===== config.mk =====
export PLATFORM = ihp-sg13g2
export DESIGN_NAME = usb_utm_rx_flat
export DESIGN_NICKNAME = d
export VERILOG_FILES = /design/src/rtl/usb_utmi_pkg.sv /design/src/rtl/usb_utm_rx_if.sv /design/src/rtl/usb_utm_rx.sv /design/src/flat_wrapper.sv
export SDC_FILE = /design/constraint.sdc
export NUM_CORES = 1
export LEC_CHECK = 0
export BUFFER_PORTS_ARGS = -buffer_cell sg13g2_buf_2
export CELL_PAD_IN_SITES_DETAIL_PLACEMENT = 1
export CELL_PAD_IN_SITES_GLOBAL_PLACEMENT = 1
export CORE_UTILIZATION = 42
export DETAILED_ROUTE_END_ITERATION = 8
export PLACE_DENSITY = 0.76
export SYNTH_ARGS = -nofsm -noshare
export SYNTH_HDL_FRONTEND = slang
export SYNTH_SLANG_ARGS = --single-unit
export TNS_END_PERCENT = 50

===== constraint.sdc =====
create_clock -name clk -period 1.1 [get_ports clk]
set_input_delay 0.055 -clock clk [delete_from_list [all_inputs] [get_ports clk]]
set_output_delay 0.055 -clock clk [all_outputs]
set_load 0.01 [all_outputs]

===== src/rtl/usb_utmi_pkg.sv =====
// usb_utmi_pkg: UTMI line-state encoding and receive FSM state type
package usb_utmi_pkg;
   typedef enum logic [1:0] {LS_SE0 = 2'b00, LS_J = 2'b01, LS_K = 2'b10, LS_SE1 = 2'b11} utmi_line_state_t;
   typedef enum logic [2:0] {IDLE, SYNC, DATA, EOP, ABORT} usb_rx_state_t;
endpackage


===== src/rtl/usb_utm_rx_if.sv =====
// usb_utm_rx_if: line-side bit stream in, assembled bytes and status out
interface usb_utm_rx_if;
   import usb_utmi_pkg::*;
   utmi_line_state_t line_state;
   logic ls_valid;
   logic dbit;
   logic dbit_valid;
   logic unstuff_error;
   logic [7:0] rx_data;
   logic rx_valid;
   logic rx_active;
   logic rx_error;
   modport master (output line_state, ls_valid, dbit, dbit_valid, unstuff_error,
                   input rx_data, rx_valid, rx_active, rx_error);
   modport slave (input line_state, ls_valid, dbit, dbit_valid, unstuff_error,
                  output rx_data, rx_valid, rx_active, rx_error);
endinterface


===== src/rtl/usb_utm_rx.sv =====
// usb_utm_rx: SYNC/byte/EOP receive FSM after the unstuffer
// USB_UTM_RX_STUFF_ERR_EN: unstuff_error during DATA aborts the packet
module usb_utm_rx
   import usb_utmi_pkg::*;
#(
   parameter int unsigned SYNC_MIN_ZEROS = 5,
   parameter int unsigned EOP_SE0_MIN = 2
) (
   input logic clk,
   input logic rst_n,
   usb_utm_rx_if.slave bus
);
   localparam logic [2:0] SZ = 3'(SYNC_MIN_ZEROS);
   localparam logic [2:0] EM = 3'(EOP_SE0_MIN);
   usb_rx_state_t state;
   logic [2:0] zcnt, bcnt, scnt;
   logic [6:0] sr;
   logic misalign;
   logic se0, stuff_abort;
   assign se0 = bus.ls_valid && bus.line_state == LS_SE0;
`ifdef USB_UTM_RX_STUFF_ERR_EN
   assign stuff_abort = bus.unstuff_error;
`else
   logic stuff_unused;
   assign stuff_abort = 1'b0;
   assign stuff_unused = bus.unstuff_error;
`endif
   always_ff @(posedge clk or negedge rst_n)
      if (!rst_n) begin
         state <= IDLE;
         zcnt <= 3'd0;
         bcnt <= 3'd0;
         scnt <= 3'd0;
         sr <= 7'd0;
         misalign <= 1'b0;
         bus.rx_data <= 8'h00;
         bus.rx_valid <= 1'b0;
         bus.rx_active <= 1'b0;
         bus.rx_error <= 1'b0;
      end else begin
         bus.rx_valid <= 1'b0;
         bus.rx_error <= 1'b0;
         case (state)
            IDLE:
               if (!se0 && bus.dbit_valid && !bus.dbit) begin
                  state <= SYNC;
                  zcnt <= 3'd1;
               end
            SYNC:
               if (se0) begin
                  state <= IDLE;
                  zcnt <= 3'd0;
               end else if (bus.dbit_valid) begin
                  if (!bus.dbit) zcnt <= (zcnt == 3'd7) ? zcnt : zcnt + 3'd1;
                  else begin
                     state <= (zcnt >= SZ) ? DATA : IDLE;
                     bus.rx_active <= zcnt >= SZ;
                     zcnt <= 3'd0;
                     bcnt <= 3'd0;
                  end
               end
            DATA:
               if (se0) begin
                  state <= EOP;
                  scnt <= 3'd1;
                  misalign <= bcnt != 3'd0;
               end else if (stuff_abort) begin
                  state <= ABORT;
                  bus.rx_error <= 1'b1;
                  bus.rx_active <= 1'b0;
               end else if (bus.dbit_valid) begin
                  sr <= {bus.dbit, sr[6:1]};
                  bcnt <= bcnt + 3'd1;
                  if (bcnt == 3'd7) begin
                     bus.rx_data <= {bus.dbit, sr};
                     bus.rx_valid <= 1'b1;
                  end
               end
            EOP:
               if (se0) scnt <= (scnt == 3'd7) ? scnt : scnt + 3'd1;
               else if (bus.ls_valid) begin
                  // a short SE0, K or SE1 all end the packet as an abort
                  bus.rx_active <= 1'b0;
                  state <= (bus.line_state == LS_J && scnt >= EM) ? IDLE : ABORT;
                  bus.rx_error <= (bus.line_state == LS_J && scnt >= EM) ? misalign : 1'b1;
                  scnt <= 3'd0;
                  bcnt <= 3'd0;
                  misalign <= 1'b0;
               end
            ABORT:
               if (bus.ls_valid && bus.line_state == LS_J) state <= IDLE;
            default: state <= IDLE;
         endcase
      end
endmodule

===== src/flat_wrapper.sv =====
// flat-port wrapper written by rule: the top's interface ports become plain ports
module usb_utm_rx_flat import usb_utmi_pkg::*;
#(
   parameter int unsigned SYNC_MIN_ZEROS = 5,
   parameter int unsigned EOP_SE0_MIN = 2
)
  (clk, rst_n, bus_line_state, bus_ls_valid, bus_dbit, bus_dbit_valid, bus_unstuff_error, bus_rx_data, bus_rx_valid, bus_rx_active, bus_rx_error);
  usb_utm_rx_if bus_i ();
  input logic clk;
  input logic rst_n;
  input wire logic [$bits(bus_i.line_state)-1:0] bus_line_state;
  input wire logic [$bits(bus_i.ls_valid)-1:0] bus_ls_valid;
  input wire logic [$bits(bus_i.dbit)-1:0] bus_dbit;
  input wire logic [$bits(bus_i.dbit_valid)-1:0] bus_dbit_valid;
  input wire logic [$bits(bus_i.unstuff_error)-1:0] bus_unstuff_error;
  output wire logic [$bits(bus_i.rx_data)-1:0] bus_rx_data;
  output wire logic [$bits(bus_i.rx_valid)-1:0] bus_rx_valid;
  output wire logic [$bits(bus_i.rx_active)-1:0] bus_rx_active;
  output wire logic [$bits(bus_i.rx_error)-1:0] bus_rx_error;
  assign bus_i.line_state = bus_line_state;
  assign bus_i.ls_valid = bus_ls_valid;
  assign bus_i.dbit = bus_dbit;
  assign bus_i.dbit_valid = bus_dbit_valid;
  assign bus_i.unstuff_error = bus_unstuff_error;
  assign bus_rx_data = bus_i.rx_data;
  assign bus_rx_valid = bus_i.rx_valid;
  assign bus_rx_active = bus_i.rx_active;
  assign bus_rx_error = bus_i.rx_error;
  usb_utm_rx #(.SYNC_MIN_ZEROS(SYNC_MIN_ZEROS), .EOP_SE0_MIN(EOP_SE0_MIN)) u_core (.clk(clk), .rst_n(rst_n), .bus(bus_i));
endmodule

==> impl_metrics.sql, run 1 <==
INSERT INTO impl_metrics (metric_group, metric, value, unit) VALUES
('placed_design', 'port-buffer-count', '17', ''),
('power_and_ir_drop', 'switching_share', '23.34', '%'),
('critical_path', 'ff2ff_setup_slack', '70', 'ps'),
('critical_path', 'worst_setup_path_startpoint', 'u_core.state[0]', ''),
('sta', 'timing.max_slew.rel_slack', '91.36', '%'),
('route', 'vias', '1239', ''),
('synthesis', 'synthDominantAreaCellType', 'dfrbpq_1', ''),
('power_and_ir_drop', 'sequentialPowerShare', '62.0', '%'),
('route', 'routed_length_on_metal3', '2.001', 'mm'),
('synthesis', 'syn-mean-instance-area', '18.38', 'um^2'),
('cts', 'clk_latency', '210', 'ps'),
('power_and_ir_drop', 'internal_power', '2.563', 'mW'),
('synthesis', 'syn-instance-count', '151', ''),
('hold_path', 'hold_path.class', 'input pin to async pin', ''),
('synthesis', 'ys_seq_elements', '31', ''),
('final_layout', 'n_antenna_cell', '0', ''),
('critical_path', 'critical_path_sink_type', 'flop', ''),
('sta', 'skew', '5.564', 'ps'),
('sta', 'worst-slew-pin-transition', '216.6', 'ps'),
('final_layout', 'num-fill-cells', '434', ''),
('global_routing', 'grt-ovfl-total', '0', ''),
('flow_run', 'drv_cap', '0', ''),
('die', 'die_width', '116.3', 'um'),
('synthesis', 'synth_area_leaders', 'dfrbpq_1 55%, mux2_1 12%, o21ai_1 4.9%', ''),
('power_and_ir_drop', 'p_sw', '0.7804', 'mW'),
('route', 'initialDrtViolationCount', '79', ''),
('sta', 'drv_fanout', '0', ''),
('die', 'inserted_tap_cell_count', '0', ''),
('die', 'core-area', '6401', 'um^2'),
('synthesis', 'synth.net_count', '159', ''),
('final_layout', 'post_route_cells_drive_above_1_share', '21.32', '%'),
('cts', 'cts_made_buffers', '9', ''),
('synthesis', 'synthesis.yosys.warnings', '1', ''),
('critical_path', 'setup.worst_path.class', 'flop to flop', ''),
('global_routing', 'antenna_found_initial', '0', ''),
('placed_design', 'detailedPlacementHpwl', '3.877', 'mm'),
('synthesis', 'ys_seq_area_share', '54.71', '%'),
('sta', 'final.period_utilization', '93.58', '%'),
('global_routing', 'grt_util_overall', '5.571', '%'),
('cts', 'clk_transition_reported_paths', '40', 'ps'),
('route', 'route.detailed.vias_per_inst', '6.289', ''),
('critical_path', 'timing.reg2reg.worst_path_depth', '6', ''),
('critical_path', 'slowest_cell_on_the_critical_path', 'dfrbpq_2', ''),
('synthesis', 'synth.top_cell.area_share', '54.71', '%'),
('power_and_ir_drop', 'p_leak', '194.4', 'nW'),
('die', 'standard_cell_rows', '21', ''),
('critical_path', 'required', '1190', 'ps'),
('critical_path', 'cp_max_fo', '8', ''),
('route', 'detailed_routing_iteration_count_for_the_pre_antenna_repair_pass', '4', ''),
('cts', 'cts_buffer_depth', '2', ''),
('route', 'metal4RoutedLength', '173', 'um'),
('critical_path', 'worstSetupEndpoint', 'u_core.zcnt[2]', ''),
('critical_path', 'critPathArrivalTime', '1120', 'ps'),
('synthesis', 'synth.cell_area', '2776', 'um^2'),
('final_layout', 'final_core_util', '50.51', '%'),
('power_and_ir_drop', 'peakVddDrop', '5.246', 'mV'),
('route', 'route.detailed.drc', '0', ''),
('synthesis', 'netlist-cell-type-count', '27', ''),
('cts', 'tritoncts', 'done', ''),
('sta', 'rsz_0062_raised_after_global_routing', 'false', ''),
('die', 'die-height', '116.3', 'um'),
('placed_design', 'placedCellCount', '185', ''),
('global_routing', 'grt_max_degree', '9', ''),
('critical_path', 'worst_setup_path_start_kind', 'flop', ''),
('global_routing', 'grt_pass1_vias', '1388', ''),
('power_and_ir_drop', 'power_frac_comb', '21.7', '%'),
('status', 'run_status', 'finished, final reports clean', ''),
('critical_path', 'cpMostUsedCell', 'buf_2', ''),
('power_and_ir_drop', 'power_frac_clock', '16.3', '%'),
('cts', 'clockRootBuffer', 'buf_4', ''),
('critical_path', 'reg2reg_from', 'u_core.state[0]', '');
cells by family after synthesis:
family | after synthesis | synth area share [%]
xor gates and xnor gates | 2 | 1.046
AOI/OAI and AO/OA | 29 | 10.52
and+or+nand+nor | 59 | 18.69
buffers and inverters | 12 | 3.268
DFF | 31 | 54.71
muxes | 18 | 11.77
how the worst min path moves through the flow:
stage	endpoint	slack (ps)	depth (start not counted)
after global routing	u_core.bus.rx_data[4]	50	1
after floorplan	u_core.bcnt[0]	150	0
after detailed placement	u_core.state[1]	290	1
after global placement	u_core.bus.rx_active	280	2
after CTS	u_core.bus.rx_data[4]	60	1
final	u_core.bus.rx_data[4]	70	1
per-layer routing:
metal,part of all wire (%),GRT usage (%)
Metal3,40,7.906
Metal5,0,0
Metal2,56,15.02
Metal4,3.5,0.3494
cell usage after synthesis, drive strengths merged:
library cell,instances
and2,3
a21o,1
nand4,3
and3,1
nand2b,4
nor2b,4
buf,5
inv,7
nor2,13
a221oi,4
o21ai,15
nand3,8
nand2,13
dfrbpq,31
mux2,18
a22oi,2
a21oi,7
nor3,5
xnor2,2
or4,1
or2,4
layout by cell type, fill, tap and decap left out:
master     n
nor2b_1    3
buf_8      1
nor2_1    11
nor3_2     1
nor2b_2    1
nor3_1     4
a21o_1     1
and3_1     1
a221oi_1   4
nand2_2    1
and2_1     3
or2_2      1
nand2_1   12
nor2_2     2
dfrbpq_1  30
nand3_1    8
a22oi_1    2
or4_1      1
buf_1     16
mux2_1    18
inv_2      1
dfrbpq_2   1
nand4_1    3
a21oi_1    7
inv_1      7
buf_4     10
o21ai_1   15
nand2b_1   4
xnor2_1    2
buf_2     23
or2_1      3
worst max-delay path: cells and delay by family, from the launching register on:
family          cells  cell delay (ps)
flops               1              240
compound gates      2              250
simple gates        1               90
buf+inv             3              320
power groups by stage:
stage	combinational [mW]	clock, mW	sequential [mW]
after floorplan	0.488	0	2.03
after global placement	0.666	0	2.06
after detailed placement	0.700	0	2.08
after CTS	0.708	0.563	2.07
after global routing	0.824	0.616	2.10
final	0.727	0.545	2.07
metrics by stage:
stage	setup WS (ps)	hold slack, ps	total power [mW]	instance area (um^2)
floorplan	6.223	152.0	2.514	2789
global placement	34.84	282.2	2.729	3063
detailed placement	15.69	285.7	2.783	3063
CTS	5.618	62.28	3.338	3199
global route	0.1553	52.80	3.539	3233
finish	70.62	67.34	3.344	3233
layout make-up:
class,instances,area [um^2],share of cell area [%]
clock buffer,9,130.6,4.040
clock inverter,1,5.443,0.1684
inverter,7,39.92,1.235
multi-input combinational,108,1174,36.31
sequential,31,1520,47.03
timing repair buffer,41,362.9,11.22
state kept, by name, summed over array words and instances (netlist names):
register,flops
u_core.bcnt,3
u_core.bus.rx_active,1
u_core.bus.rx_data,8
u_core.bus.rx_error,1
u_core.bus.rx_valid,1
u_core.misalign,1
u_core.scnt,3
u_core.sr,7
u_core.state,3
u_core.zcnt,3
repair_timing:
action / in CTS / in global routing
hold endpoints to repair: 0 / 0
hold buffers: 0 / 0
gates resized for setup: 0 / 6
setup buffers: 0 / 2
endpoints found under the setup margin: 0 / 19
No activity file was read; power rests on OpenSTA's default activity.
==> inputs of run 2 (changes only) <==
- ABC_AREA: unset -> 1
- CORE_UTILIZATION: 42 -> 41
- PLACE_DENSITY: 0.76 -> 0.77
==> run 2 against run 1 <==
Area after synthesis grew 3.3%. Final cell count grew 21%. Sequential power shrank 5%. Final area grew 2.0%. Combinational power grew 17%. Die area grew 4.1%. Critical path depth grew 1. Power grew 1.3%. Register-to-register slack is essentially flat. Sequential share of layout area shrank 0.80 points. Clock power grew 6.6%. Core utilization shrank 0.50 points. Largest cell class unchanged. Largest power group unchanged. Highest routed layer unchanged.
==> impl_metrics.sql, run 2 <==
INSERT INTO impl_metrics (metric_group, metric, value, unit) VALUES
('route', 'route.detailed.vias_per_inst', '5.605', ''),
('critical_path', 'crit_path_cell_trace', 'inv_4, nor3_2, nand2_2, nor2_2, nand2_2, buf_2, o21ai_1', ''),
('global_routing', 'grt_max_degree', '9', ''),
('critical_path', 'cp_max_fo', '5', ''),
('synthesis', 'synth.top_cells.by_count', '48 x nand2_1, 31 x dfrbpq_1, 28 x inv_1', ''),
('sta', 'timing.max_slew.rel_slack', '89.81', '%'),
('sta', 'timing.final.ws_setup', '70.27', 'ps'),
('die', 'die-height', '118.6', 'um'),
('die', 'floorplan.initialDensity', '43.52', '%'),
('critical_path', 'timing.rr.end', 'u_core.bus.rx_data[6]', ''),
('route', 'finalWirelength', '5.278', 'mm'),
('global_routing', 'grt_pass1_vias', '1468', ''),
('global_routing', 'grt_util_overall', '5.560', '%'),
('power_and_ir_drop', 'p_leak', '192.2', 'nW'),
('placed_design', 'postPlaceCellArea', '3117', 'um^2'),
('sta', 'final_setup_violations', '0', ''),
('route', 'drt.antenna.violating_nets', '0', ''),
('synthesis', 'syn-mean-instance-area', '14.79', 'um^2'),
('final_layout', 'post-route-cell-area', '3297', 'um^2'),
('placed_design', 'gp_routability_congestion', '0.4821', ''),
('route', 'metal4RoutedLength', '26', 'um'),
('placed_design', 'detailedPlace.worstSlack', '-20.78', 'ps'),
('critical_path', 'setup.worst_path.class', 'flop to flop', ''),
('die', 'design.die.area', '14080', 'um^2'),
('power_and_ir_drop', 'sequentialPowerShare', '57.8', '%'),
('final_layout', 'post_route_cells_drive_above_1_share', '21.43', '%'),
('sta', 'timing_max_transition_violations_final', '0', ''),
('critical_path', 'timing.reg2reg.worst_path_depth', '7', ''),
('die', 'die_width', '118.6', 'um'),
('power_and_ir_drop', 'switching_share', '27.52', '%'),
('final_layout', 'largest_register_ffs', '8', ''),
('critical_path', 'worst_setup_path_start_kind', 'flop', ''),
('cts', 'tritoncts', 'done', ''),
('critical_path', 'reg2reg_from', 'u_core.state[1]', ''),
('die', 'standard_cell_rows', '21', ''),
('die', 'floorplan.io_pins', '19', ''),
('sta', 'skew', '7.495', 'ps'),
('global_routing', 'grt-ovfl-total', '0', ''),
('power_and_ir_drop', 'power_frac_clock', '17.2', '%'),
('synthesis', 'ys_seq_elements', '31', ''),
('cts', 'htree_levels', '3', ''),
('route', 'detailed_routing_iteration_count_for_the_pre_antenna_repair_pass', '4', ''),
('final_layout', 'mostFrequentLayoutCell', 'nand2_1', ''),
('power_and_ir_drop', 'power.total', '3.386', 'mW'),
('synthesis', 'synth_flop_cell', 'dfrbpq_1', ''),
('critical_path', 'cpMostUsedCell', 'nand2_2', ''),
('global_routing', 'antenna_found_initial', '0', ''),
('cts', 'clk_latency', '220', 'ps'),
('sta', 'rsz_0062_raised_after_global_routing', 'false', ''),
('hold_path', 'hold-path-cell-count', '3', ''),
('synthesis', 'synth_area_leaders', 'dfrbpq_1 53%, nand2_1 12%, o21ai_1 7.9%', ''),
('synthesis', 'syn-instance-count', '194', ''),
('final_layout', 'registers.top_by_ff_count', 'u_core.bus.rx_data', ''),
('synthesis', 'synth.net_count', '202', ''),
('flow_run', 'drv_cap', '0', ''),
('critical_path', 'required', '1170', 'ps'),
('critical_path', 'critical-path-max-stage-delay', '220', 'ps'),
('critical_path', 'critPathArrivalTime', '1100', 'ps'),
('final_layout', 'largest_registers', 'u_core.bus.rx_data: 8 flops, u_core.sr: 7 flops', ''),
('route', 'route.detailed.drc', '0', ''),
('critical_path', 'critical_path_sink_type', 'flop', ''),
('status', 'run_status', 'finished, final reports clean', ''),
('hold_path', 'hold_path.class', 'input pin to flop', ''),
('global_routing', 'grt_first_pass_wirelength', '8.748', 'mm'),
('route', 'wl_per_cell', '22.18', 'um'),
('placed_design', 'detailedPlacementHpwl', '4.032', 'mm'),
('die', 'core-area', '6592', 'um^2'),
('hold_path', 'worstHoldEndpoint', 'u_core.bus.rx_data[7]', ''),
('power_and_ir_drop', 'peakVddDrop', '14.17', 'mV'),
('placed_design', 'placedCellCount', '226', ''),
('sta', 'maxClockFrequency', '971.1', 'MHz'),
('cts', 'clockRootBuffer', 'buf_4', ''),
('critical_path', 'ff2ff_setup_slack', '70', 'ps'),
('synthesis', 'netlist-cell-type-count', '22', ''),
('power_and_ir_drop', 'power_frac_comb', '25.1', '%'),
('sta', 'worst-slew-pin-transition', '255.6', 'ps'),
('route', 'vias', '1334', ''),
('final_layout', 'finish.cell_count_without_fillers', '238', ''),
('route', 'metal2Wirelength', '3.206', 'mm'),
('synthesis', 'synthDominantAreaCellType', 'dfrbpq_1', ''),
('sta', 'finalHoldViolCount', '0', ''),
('power_and_ir_drop', 'power-per-cell-area', '1027', 'nW/um^2'),
('route', 'initialDrtViolationCount', '57', ''),
('placed_design', 'port-buffer-count', '17', ''),
('cts', 'cts_buffer_depth', '2', ''),
('synthesis', 'synth.top_cell.area_share', '52.94', '%'),
('power_and_ir_drop', 'p_sw', '0.9321', 'mW'),
('hold_path', 'min_from', 'bus_dbit', ''),
('cts', 'cts_made_buffers', '9', ''),
('route', 'routed_length_on_metal3', '2.045', 'mm'),
('cts', 'cts_num_sinks', '31', ''),
('synthesis', 'synthesis.yosys.warnings', '1', ''),
('final_layout', 'flow.area_growth_from_synthesis', '14.93', '%'),
('sta', 'drv_fanout', '0', ''),
('synthesis', 'synth.cell_area', '2869', 'um^2'),
('synthesis', 'ys_seq_area_share', '52.94', '%'),
('critical_path', 'slowest_cell_on_the_critical_path', 'dfrbpq_2', ''),
('sta', 'finalCriticalPeriod', '1030', 'ps'),
('final_layout', 'final_stage_net_count', '247', ''),
('final_layout', 'n_antenna_cell', '0', ''),
('power_and_ir_drop', 'internal_power', '2.454', 'mW'),
('die', 'inserted_tap_cell_count', '0', ''),
('final_layout', 'layout_common_cells', '47 x nand2_1, 29 x inv_1, 28 x dfrbpq_1', ''),
('cts', 'clk_transition_reported_paths', '40', 'ps'),
('sta', 'final.period_utilization', '93.61', '%'),
('synthesis', 'synth.most_common_cell', 'nand2_1', '');
==> run 2: changes by cell type after synthesis, moves of 3 or more <==
cell and delta:
nor2b_1 -4, or2_1 -3, buf_1 -3, mux2_1 -18, nand4_1 -3, and2_1 -3
nor2_1 +5, inv_1 +22, o21ai_1 +10, nand2_1 +36, a221oi_1 -4, nand2_2 +3
==> run 2: repair_timing <==
item / in CTS / in global routing
gates cloned: 0 / 0
resized for setup: 1 / 7
setup buffers: 1 / 1
pin swaps: 0 / 2
hold buffers: 0 / 0
endpoints found under the setup margin: 2 / 11
==> run 2: worst max-delay path by stage <==
stage / depth (start not counted) / start / end / slack (ps)
3_3_place_gp: 7 / u_core.state[1] / u_core.zcnt[0] / 80
3_5_place_dp: 8 / u_core.state[1] / u_core.bus.rx_data[6] / -20
5_1_grt: 9 / u_core.state[1] / u_core.bus.rx_data[1] / 10
6_report: 7 / u_core.state[1] / u_core.bus.rx_data[6] / 70
2_1_floorplan: 6 / u_core.state[0] / u_core.bus.rx_data[1] / 170
4_1_cts: 7 / u_core.state[1] / u_core.zcnt[1] / 10
==> run 2: cell families (layout without fill, tap and decap cells) <==
family,count (synthesis),after routing,share of synthesized area (%)
xor gates and xnor gates,2,2,1.012
buffers and inverters,31,75,6.831
AOI/OAI and AO/OA,33,33,10.82
muxes,1,1,0.6958
DFF,31,31,52.94
and+or+nand+nor,96,96,27.70
==> run 2: area by class of cell <==
type | count | area, um^2
timing repair buffer | 36 | 304.8
fill | 485 | 3295
clock buffer | 9 | 130.6
inverter | 29 | 163.3
sequential | 31 | 1524
multi-input combinational | 132 | 1168
clock inverter | 1 | 5.443
==> run 2: power groups by stage <==
stage / clock network (mW) / registers (mW) / logic (mW)
2_1_floorplan: 0 / 1.94 / 0.606
3_3_place_gp: 0 / 1.95 / 0.776
3_5_place_dp: 0 / 1.97 / 0.810
4_1_cts: 0.591 / 1.95 / 0.827
5_1_grt: 0.635 / 1.97 / 0.982
6_report: 0.581 / 1.96 / 0.849
==> run 2: routing by layer <==
| layer | vias up | GRT usage (%) | share of wire [%] |
|---|---|---|---|
| Metal5 | - | 0 | 0 |
| Metal4 | 0 | 0 | 0.49 |
| Metal3 | 6 | 8.163 | 39 |
| Metal2 | 601 | 14.94 | 61 |
| Metal1 | 727 | - | - |
==> run 2: through the flow <==
stage / hold WS, ps / utilization, % / setup TNS (ps)
floorplan: 152.0 / - / 0
global placement: 277.8 / 47.29 / 0
detailed placement: 281.1 / 47.29 / -26.69
CTS: 52.18 / 49.60 / 0
global route: 60.04 / 50.01 / 0
finish: 61.57 / 50.01 / 0
==> run 2: worst max-delay path, delay by kind of cell (launching register included) <==
kind	cells	cell delay [ps]
AND/OR/NAND/NOR	4	380
flip-flops	1	220
buffers and inverters	2	170
AO/OA/AOI/OAI	1	120
==> inputs of run 3 (changes only) <==
- ABC_AREA: 1 -> unset
- CAP_MARGIN: unset -> 20
- CORE_UTILIZATION: 41 -> 42
- PLACE_DENSITY: 0.77 -> 0.78
==> run 3 against run 2 <==
Worst setup slack got worse by 22 ps. Die area fell by 3.9%. Fmax fell by 2.1%. Core utilization rose by 0.64 points. Hold slack got worse by 2.2 ps. Final area fell by 1.7%. Via count fell by 5.3%.
==> impl_metrics.sql, run 3 (synthesis gave the netlist of run 1 again) <==
INSERT INTO impl_metrics (metric_group, metric, value, unit) VALUES
('cts', 'cts_made_buffers', '9', ''),
('sta', 'drv_fanout', '0', ''),
('route', 'drt.antenna.violating_nets', '0', ''),
('flow_run', 'drv_cap', '0', ''),
('route', 'metal2Wirelength', '2.925', 'mm'),
('cts', 'hold_buffer_count_at_cts', '0', ''),
('critical_path', 'crit_path_cell_trace', 'buf_4, buf_8, nor2b_1, nand4_1, o21ai_1, o21ai_1', ''),
('power_and_ir_drop', 'power-per-cell-area', '1037', 'nW/um^2'),
('route', 'wl_per_cell', '25.93', 'um'),
('cts', 'clk_transition_reported_paths', '40', 'ps'),
('die', 'design.die.area', '13530', 'um^2'),
('final_layout', 'flow.area_growth_from_synthesis', '16.80', '%'),
('cts', 'cts_buffer_depth', '2', ''),
('die', 'standard_cell_rows', '21', ''),
('die', 'floorplan.initialDensity', '43.37', '%'),
('critical_path', 'critPathTopFamily', 'simple AND/OR/NAND/NOR gates', ''),
('cts', 'htree_levels', '3', ''),
('critical_path', 'timing.reg2reg.worst_path_depth', '6', ''),
('hold_path', 'hold_path.class', 'input pin to async pin', ''),
('sta', 'rsz_0062_raised_after_global_routing', 'true', ''),
('global_routing', 'grt_first_pass_wirelength', '8.380', 'mm'),
('die', 'core-area', '6401', 'um^2'),
('final_layout', 'registers.top_by_ff_count', 'u_core.bus.rx_data', ''),
('sta', 'skew', '4.719', 'ps'),
('sta', 'maxClockFrequency', '951.0', 'MHz'),
('critical_path', 'timing.critical_path.depth', '6', ''),
('route', 'metal4RoutedLength', '205', 'um'),
('route', 'initialDrtViolationCount', '76', ''),
('route', 'routed_length_on_metal3', '1.974', 'mm'),
('placed_design', 'detailedPlace.worstSlack', '6.102', 'ps'),
('status', 'run_status', 'finished, final reports clean', ''),
('critical_path', 'critical-path-max-stage-delay', '210', 'ps'),
('critical_path', 'required', '1190', 'ps'),
('sta', 'finalHoldViolCount', '0', ''),
('critical_path', 'cp_max_fo', '7', ''),
('power_and_ir_drop', 'peakVddDrop', '5.233', 'mV'),
('placed_design', 'detailedPlacementHpwl', '4.033', 'mm'),
('route', 'route.detailed.vias_per_inst', '6.411', ''),
('global_routing', 'grt_max_degree', '9', ''),
('critical_path', 'slowest_cell_on_the_critical_path', 'nand4_1', ''),
('cts', 'clockRootBuffer', 'buf_4', ''),
('sta', 'timing.max_slew.rel_slack', '91.14', '%'),
('critical_path', 'critPathArrivalTime', '1140', 'ps'),
('sta', 'final.period_utilization', '95.59', '%'),
('sta', 'worst-slew-pin-transition', '222.3', 'ps'),
('route', 'detailed_routing_iteration_count_for_the_pre_antenna_repair_pass', '4', ''),
('cts', 'tritoncts', 'done', ''),
('critical_path', 'cpMostUsedCell', 'o21ai_1', ''),
('die', 'floorplan.io_pins', '19', ''),
('sta', 'final_setup_violations', '0', ''),
('cts', 'clk_latency', '210', 'ps'),
('sta', 'hold_slack', '59.38', 'ps'),
('power_and_ir_drop', 'p_leak', '195.3', 'nW'),
('final_layout', 'post_route_cells_drive_above_1_share', '20.30', '%'),
('critical_path', 'critical_path_sink_type', 'flop', ''),
('placed_design', 'port-buffer-count', '17', ''),
('final_layout', 'final_stage_net_count', '206', ''),
('global_routing', 'grt-ovfl-total', '0', ''),
('global_routing', 'grt_util_overall', '5.533', '%'),
('final_layout', 'largest_registers', 'u_core.bus.rx_data: 8 flops, u_core.sr: 7 flops', ''),
('final_layout', 'largest_register_ffs', '8', ''),
('sta', 'timing.final.ws_setup', '48.51', 'ps'),
('critical_path', 'cp_num_buf_inv', '2', ''),
('die', 'die-height', '116.3', 'um'),
('sta', 'totalNegativeSetupSlack', '0', 'ps'),
('route', 'finalWirelength', '5.108', 'mm'),
('final_layout', 'post-route-cell-area', '3242', 'um^2'),
('cts', 'cts_num_sinks', '31', ''),
('final_layout', 'mostFrequentLayoutCell', 'dfrbpq_1', ''),
('die', 'inserted_tap_cell_count', '0', ''),
('global_routing', 'antenna_found_initial', '0', ''),
('route', 'route.detailed.drc', '0', ''),
('final_layout', 'n_antenna_cell', '0', ''),
('route', 'vias', '1263', ''),
('placed_design', 'gp_routability_congestion', '0.4808', ''),
('die', 'die_width', '116.3', 'um'),
('global_routing', 'grt_pass1_vias', '1323', ''),
('sta', 'finalCriticalPeriod', '1051', 'ps'),
('critical_path', 'setup.worst_path.class', 'flop to flop', ''),
('placed_design', 'postPlaceCellArea', '3072', 'um^2'),
('final_layout', 'layout_common_cells', '30 x dfrbpq_1, 21 x buf_2, 18 x mux2_1', ''),
('critical_path', 'worst_setup_path_start_kind', 'flop', ''),
('sta', 'timing_max_transition_violations_final', '0', '');
run 3: stage by stage:
step           std cells  power, mW  utilization, %
6_report             197      3.362           50.65
3_5_place_dp         184      2.791           47.99
4_1_cts              195      3.345           50.26
5_1_grt              197      3.535           50.65
3_3_place_gp         184      2.728           47.99
2_1_floorplan        151      2.514               -
run 3: final cells by class:
type	count	area, um^2
clock buffers	9	130.6
clock inverters	1	5.443
fillers	437	3159
inverters	7	39.92
multi-input cells	108	1170
flip-flops and latches	31	1520
repair buffers	41	375.6
run 3: power by group:
group | internal (mW) | total [mW] | switching, mW
registers | 1.90 | 2.07 | 0.162
clock network | 0.301 | 0.548 | 0.247
logic | 0.359 | 0.748 | 0.390
total | 2.56 | 3.36 | 0.798
run 3: path summary, 6_finish.rpt:
kind / from / end / slack, ps
max in group asynchronous: rst_n / u_core.scnt[2] / 750
setup reg to reg: u_core.state[1] / u_core.scnt[1] / 50
min in group clk: bus_dbit / u_core.bus.rx_data[7] / 80
hold reg to reg: u_core.bus.rx_active / u_core.bus.rx_active / 290
setup / recovery: u_core.state[1] / u_core.scnt[1] / 50
hold / removal: rst_n / u_core.bus.rx_data[4] / 60
run 3: worst register-to-register path, stage delays in order (launching register included):
cell	delay [ps]
dfrbpq_1	190
buf_4	120
buf_8	90
nor2b_1	120
nand4_1	210
o21ai_1	150
o21ai_1	60
run 3: metal layers:
| layer | vias to the layer above | track usage [%] | part of all wire, % |
|---|---|---|---|
| Metal5 | - | 0 | 0.059 |
| Metal2 | 573 | 15.51 | 57 |
| Metal3 | 40 | 7.594 | 39 |
| Metal1 | 648 | - | - |
| Metal4 | 2 | 0.1048 | 4.0 |
run 3: repair_timing:
action                                  CTS  global route
pin swaps                                 1             6
endpoints found under the setup margin    3            17
resized for setup                         0             3
setup buffers                             1             2
